--- config.mk ---
export PLATFORM = ihp-sg13g2
export DESIGN_NAME = fifo_stream_arbiter
export DESIGN_NICKNAME = d
export VERILOG_FILES = /design/src/rtl/fifo_arb_pkg.sv /design/src/rtl/fifo_stream_arbiter_rr_pick.sv /design/src/rtl/fifo_stream_arbiter.sv
export SDC_FILE = /design/constraint.sdc
export NUM_CORES = 1
export LEC_CHECK = 0
export BUFFER_PORTS_ARGS = -buffer_cell sg13g2_buf_4
export CAP_MARGIN = 0
export CORE_MARGIN = 24
export CORE_UTILIZATION = 38
export CTS_CLUSTER_DIAMETER = 120
export DETAILED_ROUTE_END_ITERATION = 6
export PLACE_DENSITY_LB_ADDON = 0.25
export REMOVE_ABC_BUFFERS = 1
export SYNTH_ARGS = -nofsm -noshare
export SYNTH_HDL_FRONTEND = slang
export SYNTH_SLANG_ARGS = --single-unit
--- constraint.sdc ---
create_clock -name BUS_CLK -period 1.2 [get_ports BUS_CLK]
set_input_delay 0.12 -clock BUS_CLK [delete_from_list [all_inputs] [get_ports BUS_CLK]]
set_output_delay 0.12 -clock BUS_CLK [all_outputs]
set_load 0.05 [all_outputs]
--- src/rtl/fifo_arb_pkg.sv ---
// Shared definitions for the FWFT stream arbiter and its helpers.
package fifo_arb_pkg;

  typedef enum logic {
    IDLE  = 1'b0,
    GRANT = 1'b1
  } arbState_t;

  // Source tag lands in the top nibble of the merged data word
  localparam int TAG_MSB = 31;
  localparam int TAG_LSB = 28;

  // Index width never drops below one bit so a single-channel build still has a port
  function automatic int idxWidth(input int n);
    return (n > 1) ? $clog2(n) : 1;
  endfunction

  // Burst counter must be able to hold MAX_BURST itself
  function automatic int cntWidth(input int maxBurst);
    return $clog2(maxBurst + 1);
  endfunction

  // Widths for the default build (N=4, MAX_BURST=16)
  localparam int IW = idxWidth(4);
  localparam int CW = cntWidth(16);

endpackage

--- src/rtl/fifo_stream_arbiter_rr_pick.sv ---
// Combinational round-robin search: first request strictly after i_last, modulo N.
module rr_pick #(
  parameter int N     = 4,
  parameter int IDX_W = 2
) (
  input  logic [N-1:0]     i_req,
  input  logic [IDX_W-1:0] i_last,
  output logic             o_found,
  output logic [IDX_W-1:0] o_idx
);

  // Walk from the furthest candidate back towards last+1 so the nearest request wins
  always_comb begin
    o_found = 1'b0;
    o_idx   = '0;
    for (int k = N; k >= 1; k--) begin
      if (i_req[(int'(i_last) + k) % N]) begin
        o_found = 1'b1;
        o_idx   = IDX_W'((int'(i_last) + k) % N);
      end
    end
  end

endmodule

--- src/rtl/fifo_stream_arbiter.sv ---
// Round-robin merge of N FWFT producer streams into one FWFT consumer port,
// with bounded bursts, optional source tagging and a sticky read-underflow flag.
module fifo_stream_arbiter
  import fifo_arb_pkg::*;
#(
  parameter int N         = 4,
  parameter int MAX_BURST = 16,
  parameter bit TAG_EN    = 1'b1,
  localparam int IDX_W    = idxWidth(N)
) (
  input  logic               BUS_CLK,
  input  logic               BUS_RST_N,
  input  logic [N-1:0]       CH_ENABLE,
  input  logic [N-1:0]       CH_EMPTY,
  input  logic [N*32-1:0]    CH_DATA,
  output logic [N-1:0]       CH_READ_NEXT,
  input  logic               FIFO_READ_NEXT_IN,
  output logic               FIFO_EMPTY_OUT,
  output logic [31:0]        FIFO_DATA_OUT,
  output logic               GRANT_VALID,
  output logic [IDX_W-1:0]   GRANT_IDX,
  output logic               READ_ERROR,
  input  logic               ERROR_CLR
);

  localparam int CNT_W = cntWidth(MAX_BURST);
  localparam logic [CNT_W-1:0] LAST_BEAT = CNT_W'(MAX_BURST - 1);
  localparam logic [IDX_W-1:0] LAST_CH   = IDX_W'(N - 1);

  arbState_t          r_state;
  logic               r_grantValid;
  logic [IDX_W-1:0]   r_grantIdx;
  logic [IDX_W-1:0]   r_last;
  logic [CNT_W-1:0]   r_count;
  logic               r_readError;

  logic [N-1:0]       w_request;
  logic               w_found;
  logic [IDX_W-1:0]   w_pickIdx;
  logic               w_chEmpty;
  logic               w_chEnable;
  logic               w_fifoEmpty;
  logic               w_accept;
  logic [31:0]        w_data;
  logic [N-1:0]       w_readNext;

  assign w_request = CH_ENABLE & ~CH_EMPTY;

  rr_pick #(
    .N     (N),
    .IDX_W (IDX_W)
  ) u_rrPick (
    .i_req   (w_request),
    .i_last  (r_last),
    .o_found (w_found),
    .o_idx   (w_pickIdx)
  );

  // Steer the granted channel onto the merged port straight from the registered grant
  always_comb begin
    w_chEmpty   = CH_EMPTY[r_grantIdx];
    w_chEnable  = CH_ENABLE[r_grantIdx];
    w_fifoEmpty = ~r_grantValid | w_chEmpty | ~w_chEnable;
    w_accept    = FIFO_READ_NEXT_IN & ~w_fifoEmpty;
    w_data      = CH_DATA[32*int'(r_grantIdx) +: 32];
    if (TAG_EN) begin
      w_data[TAG_MSB:TAG_LSB] = 4'(r_grantIdx);
    end
    w_readNext             = '0;
    w_readNext[r_grantIdx] = w_accept;
  end

  // Grant FSM: search in IDLE, hold the grant in GRANT until burst end, drain or disable
  always_ff @(posedge BUS_CLK or negedge BUS_RST_N) begin
    if (!BUS_RST_N) begin
      r_state      <= IDLE;
      r_grantValid <= 1'b0;
      r_grantIdx   <= '0;
      r_last       <= LAST_CH;
      r_count      <= '0;
    end else begin
      case (r_state)
        IDLE: begin
          if (w_found) begin
            r_grantIdx   <= w_pickIdx;
            r_grantValid <= 1'b1;
            r_count      <= '0;
            r_state      <= GRANT;
          end
        end
        GRANT: begin
          if (w_accept) begin
            r_count <= r_count + CNT_W'(1);
          end
          if (!w_chEnable || (w_accept && (r_count == LAST_BEAT)) || (w_chEmpty && !w_accept)) begin
            r_last       <= r_grantIdx;
            r_grantValid <= 1'b0;
            r_state      <= IDLE;
          end
        end
        default: begin
          r_grantValid <= 1'b0;
          r_state      <= IDLE;
        end
      endcase
    end
  end

  // Sticky underflow flag; a fresh violation beats a clear in the same cycle
  always_ff @(posedge BUS_CLK or negedge BUS_RST_N) begin
    if (!BUS_RST_N) begin
      r_readError <= 1'b0;
    end else if (FIFO_READ_NEXT_IN && w_fifoEmpty) begin
      r_readError <= 1'b1;
    end else if (ERROR_CLR) begin
      r_readError <= 1'b0;
    end
  end

  assign CH_READ_NEXT   = w_readNext;
  assign FIFO_EMPTY_OUT = w_fifoEmpty;
  assign FIFO_DATA_OUT  = w_data;
  assign GRANT_VALID    = r_grantValid;
  assign GRANT_IDX      = r_grantIdx;
  assign READ_ERROR     = r_readError;

endmodule

==> flow_summary.toml, run 1 <==
[clock_network]
tritoncts = "built"
ctsHoldBuffers = 0
cts_resized = 5
cts_max_level = 1
cts_made_buffers = 3
clkTransAtPathRegs_ns = 0.04
clock-sinks = 12
insertion_delay_ns = 0.17
cts_root_buffer = "buf_4"
postCtsSetupBuffers = 0
clockBufferDepth = 2

[power]
swShare = 0.434
leakagePower_nw = 149
power_switching_mw = 2.03
power_frac_seq = 0.165
p_clk_frac = 0.036
powerDensity_nw_per_um2 = 924
max-vdd-ir-drop_mv = 7.42
p_comb_frac = 0.798
internal-power_mw = 2.64

[critical_path]
worstSetupStartpointType = "flop"
required_ns = 1.08
r2r_slack_ns = 0.21
r2r-start = "GRANT_IDX[0]"
path_class = "reg -> out"
crit_path_start = "GRANT_IDX[0]"
end_kind = "output pin"
cp.arrival_ns = 1.03
path_max_fanout = 8

[global_route]
grt_max_degree = 9
grt_remaining_overflow = 0
antenna_found_initial = 0
grt_pass1_vias = 1763
gr-usage-all-layers = 0.0905
grt_pass1_wl_mm = 16.4

[timing]
drv_slew = 0
maxSlewHeadroom = 0.926
skew_ns = 0.00270
rsz0062_at_grt = "no"
drv_fanout = 0
clock.fmax_mhz = 871
min_period_ns = 1.15
finalCritPeriodShare = 0.957
finalSetupViolations = 0
tightest_slew_ns = 0.185
worst_slack_ns = 0.0516
final_hold_viol_count = 0
hold_slack_ns = 0.145

[floorplan]
start_util = 0.398
core_area_sq_um = 6550
num_tap_cells = 0
die_area_sq_um = 17100
rows = 21
die_y_microns = 131
pin_count = 181
die_w_microns = 131

[detailed_routing]
wl_metal2_mm = 6.17
vias_per_cell = 5.76
ant_nets = 0
dr.pass1.iters = 4
wl_per_cell_microns = 40.2
wl_mm = 11.9
top_layer = "Metal5"
drt-initial-drc-count = 60
vias = 1705
route.metal3.wl_mm = 5.43
route.metal4.wl_microns = 315
drc = 0

[status]
outcome = "finished clean"

[finish]
syn_to_final_growth_pct = 93.5
multi_input_area_sq_um = 1830
fin_util = 0.770
fillers = 287
diodes = 0
fin_nets = 438
final_common_cell = "buf_4"
postLayoutCellArea_sq_um = 5050
drive_above_1_share = 0.611
seqCellArea_sq_um = 588
final_cell_mix = "buf_4 (170), mux4_1 (30), dfrbpq_1 (12)"

[yosys]
synth_comb_area_leader = "multiplexers"
syn_inst = 127
synth_ff_type = "dfrbpq_1"
ys_types = 25
synth-xor-area-share = 0
syn_avg_cell_area_sq_um = 20.5
syn-cell-area_sq_um = 2610
synthMuxAreaShare = 0.501
ys_ff_latch = 12
synth-simple-area-share = 0.138
synth-compound-area-share = 0.0619
ys_seq_area_frac = 0.225
yosys_warnings = 1

[placement]
dp_hpwl_mm = 11.3
dp_slack_ns = 0.147
placed_cell_area_sq_um = 4960
numPortBuffers = 162
gp_congestion = 0.685

[run]
maxCapViolations = 0

[hold_path]
hp-class = "in -> reg"
hp-start = "FIFO_READ_NEXT_IN"
-- routing by layer --
layer	up-vias	global-route usage
Metal5	-	0
Metal4	2	0
Metal3	35	0.143
Metal2	792	0.230
Metal1	876	-
-- layout make-up --
cell class | count | share of cell area
clock buffers | 3 | 0.00863
inverters | 9 | 0.0108
multi-input cells | 92 | 0.363
flip-flops and latches | 12 | 0.116
tie cells | 2 | 0.00288
repair buffers | 178 | 0.498
-- through the flow --
step / TNS, ns / instances / power (mW)
finish: 0 / 296 / 4.67
global route: 0 / 296 / 4.85
CTS: 0 / 296 / 4.67
detailed placement: 0 / 293 / 4.48
global placement: 0 / 293 / 4.45
floorplan: -31.36 / 115 / 3.42
-- flip-flops by register name, summed over array words and instances (netlist names) --
register,count
GRANT_VALID,1
r_state,1
r_last,2
GRANT_IDX,2
READ_ERROR,1
r_count,5
-- power groups by stage --
stage          Sequential, mW  Clock (mW)  Combinational, mW
2_1_floorplan            1.15           0               2.26
3_3_place_gp            0.773           0               3.67
3_5_place_dp            0.773           0               3.70
4_1_cts                 0.770       0.173               3.73
5_1_grt                 0.781       0.190               3.88
6_report                0.771       0.170               3.73
-- worst max-delay path: stages, from the launching register on --
cell and delay [ns]:
dfrbpq_1 0.21, buf_4 0.15, buf_4 0.15, mux4_1 0.24, buf_4 0.12
-- cells in the mapped netlist (all sizes together), types with 2 or more instances --
| cell type | count | area (sq um) |
|---|---|---|
| mux4 | 30 | 1140 |
| buf | 13 | 132 |
| dfrbpq | 12 | 588 |
| a21oi | 11 | 105 |
| inv | 9 | 54.4 |
| mux2 | 9 | 163 |
| nor2b | 7 | 63.5 |
| nand2b | 6 | 70.8 |
| nand2 | 5 | 36.3 |
| nor2 | 5 | 36.3 |
| nor3 | 5 | 45.4 |
| a221oi | 3 | 43.5 |
| and2 | 2 | 18.1 |
| nand3 | 2 | 18.1 |
| nand4 | 2 | 21.8 |
| nor4 | 2 | 21.8 |
-- logic make-up (layout without fill, tap and decap cells) --
group / count (synthesis) / count (layout)
DFF: 12 / 12
other: 1 / 2
buffers and inverters: 22 / 190
AOI/OAI and AO/OA: 15 / 15
and+or+nand+nor: 38 / 38
muxes: 39 / 39
-- final timing paths --
check / to / cells after the start
max in group asynchronous: r_last[0] / 2
worst max-delay path: FIFO_DATA_OUT[18] / 4
worst max register to register: r_count[2] / 4
worst min register to register: r_state / 2
worst min-delay path: READ_ERROR / 2
min in group asynchronous: r_count[2] / 1
No activity file was read; power rests on OpenSTA's default activity.
==> run 2: changes to the inputs <==
Settings changed: RECOVER_POWER set to 50.
==> flow_summary.toml, run 2 (same netlist as run 1, synthesis figures left out) <==
[timing]
skew_ns = 0.00271
final_hold_viol_count = 0
drv_slew = 0
min_period_ns = 1.14
maxSlewHeadroom = 0.906
rsz0062_at_grt = "no"
finalCritPeriodShare = 0.948
drv_fanout = 0
tightest_slew_ns = 0.236
finalSetupViolations = 0
clock.fmax_mhz = 879

[finish]
drive_above_1_share = 0.591
top_register = "r_count"
final_common_cell = "buf_4"
syn_to_final_growth_pct = 91.9
fin_nets = 438
final_cell_mix = "buf_4 (166), mux4_1 (30), dfrbpq_1 (12)"
fillers = 296
largest_reg_flops = 5
diodes = 0
postLayoutCellArea_sq_um = 5010

[placement]
gp_congestion = 0.685
dp_hpwl_mm = 11.3
numPortBuffers = 162
placed_cell_area_sq_um = 4960

[critical_path]
path_max_fanout = 8
reg2reg_to = "r_last[1]"
end_kind = "output pin"
crit_path_start = "GRANT_IDX[1]"
path_depth = 4
r2r-start = "GRANT_IDX[0]"
path_buf_inv = 3
cp.arrival_ns = 1.02
max_stage_delay_ns = 0.25
cp_top_family = "buffers and inverters"
r2r_slack_ns = 0.12
cp_common_cell = "buf_4"
required_ns = 1.08
r2r_cells = 4
crit_chain = "buf_2 > buf_4 > mux4_1 > buf_4"
critPathSlowestCell = "mux4_1"
crit_end = "FIFO_DATA_OUT[20]"
path_class = "reg -> out"
worstSetupStartpointType = "flop"

[floorplan]
die_y_microns = 131
pin_count = 181
num_tap_cells = 0
rows = 21
core_area_sq_um = 6550
die_area_sq_um = 17100
die_w_microns = 131
start_util = 0.398

[clock_network]
clkTransAtPathRegs_ns = 0.04
insertion_delay_ns = 0.17
clock-sinks = 12
cts_max_level = 1
clockBufferDepth = 2
cts_made_buffers = 3
cts_root_buffer = "buf_4"
ctsHoldBuffers = 0
tritoncts = "built"

[global_route]
grt_remaining_overflow = 0
antenna_found_initial = 0
grt_pass1_wl_mm = 16.4
gr-usage-all-layers = 0.0905
use_metal4 = 0
busiest_layer = "Metal2"
grt_use_metal3 = 0.143
grt_max_degree = 9
grtUsagemetal2 = 0.230
grt_pass1_vias = 1763

[power]
finalPower_mw = 4.63
max-vdd-ir-drop_mv = 7.39
leakagePower_nw = 149
powerDensity_nw_per_um2 = 924

[detailed_routing]
vias_per_cell = 5.78
wl_per_cell_microns = 40.2
dr.pass1.iters = 5
vias = 1712
ant_nets = 0
wl_mm = 11.9
drc = 0
drt-initial-drc-count = 62

[hold_path]
hp-class = "in -> reg"

[status]
outcome = "finished clean"

[run]
maxCapViolations = 0
==> run 2: cell types whose count changed in the layout (fill, tap and decap cells not counted) <==
| cell | change |
|---|---|
| a21oi_2 | -1 |
| buf_4 | -4 |
| a21oi_1 | +1 |
| inv_4 | -1 |
| inv_1 | +1 |
| buf_1 | +4 |
==> run 2: worst reg2reg max path, delay by kind of cell (launching register included) <==
kind / cells / stage delay [ns]
muxes: 2 / 0.50
AOI/OAI and AO/OA: 1 / 0.17
buffers and inverters: 1 / 0.12
DFF: 1 / 0.18
==> run 2: how the worst min path moves through the flow <==
stage	start	endpoint	slack (ns)	cells after the start
floorplan	BUS_RST_N	GRANT_IDX[0]	0.22	0
global placement	r_state	r_state	0.30	2
detailed placement	r_state	r_state	0.31	2
CTS	BUS_RST_N	r_count[2]	0.15	1
global route	FIFO_READ_NEXT_IN	READ_ERROR	0.14	2
finish	ERROR_CLR	READ_ERROR	0.14	3
==> run 2: what timing repair did <==
item	4_1_cts	5_1_grt
setup endpoints to repair	14	19
resized for setup	5	5
pin swaps	0	0
setup buffers	0	0
==> run 2: layout make-up <==
| class | instances | area, sq um | share of cell area |
|---|---|---|---|
| clock buffers | 3 | 43.5 | 0.00870 |
| inverters | 9 | 49.0 | 0.00978 |
| multi-input cells | 92 | 1830 | 0.365 |
| flip-flops and latches | 12 | 588 | 0.117 |
| tie cells | 2 | 14.5 | 0.00290 |
| repair buffers | 178 | 2480 | 0.496 |
==> run 2: routing by layer <==
| metal | share of wire | wire length (microns) |
|---|---|---|
| Metal3 | 0.46 | 5450 |
| Metal4 | 0.027 | 320 |
| Metal5 | 0 | 0 |
| Metal2 | 0.52 | 6140 |
==> run 2: report_power, final <==
part / internal (mW) / switching [mW] / total, mW
clock network: 0.0918 / 0.0774 / 0.169
logic: 1.82 / 1.87 / 3.69
registers: 0.699 / 0.0656 / 0.765
==> run 2: stage by stage <==
| step | utilization | hold WS [ns] | std cells | setup WS, ns | setup TNS (ns) |
|---|---|---|---|---|---|
| CTS | 0.766 | 0.146 | 296 | 0.0116 | 0 |
| finish | 0.764 | 0.145 | 296 | 0.0619 | 0 |
| floorplan | - | 0.217 | 115 | -1.17 | -31.36 |
| detailed placement | 0.757 | 0.310 | 293 | 0.147 | 0 |
| global placement | 0.757 | 0.303 | 293 | 0.159 | 0 |
| global route | 0.764 | 0.142 | 296 | 0.00900 | 0 |
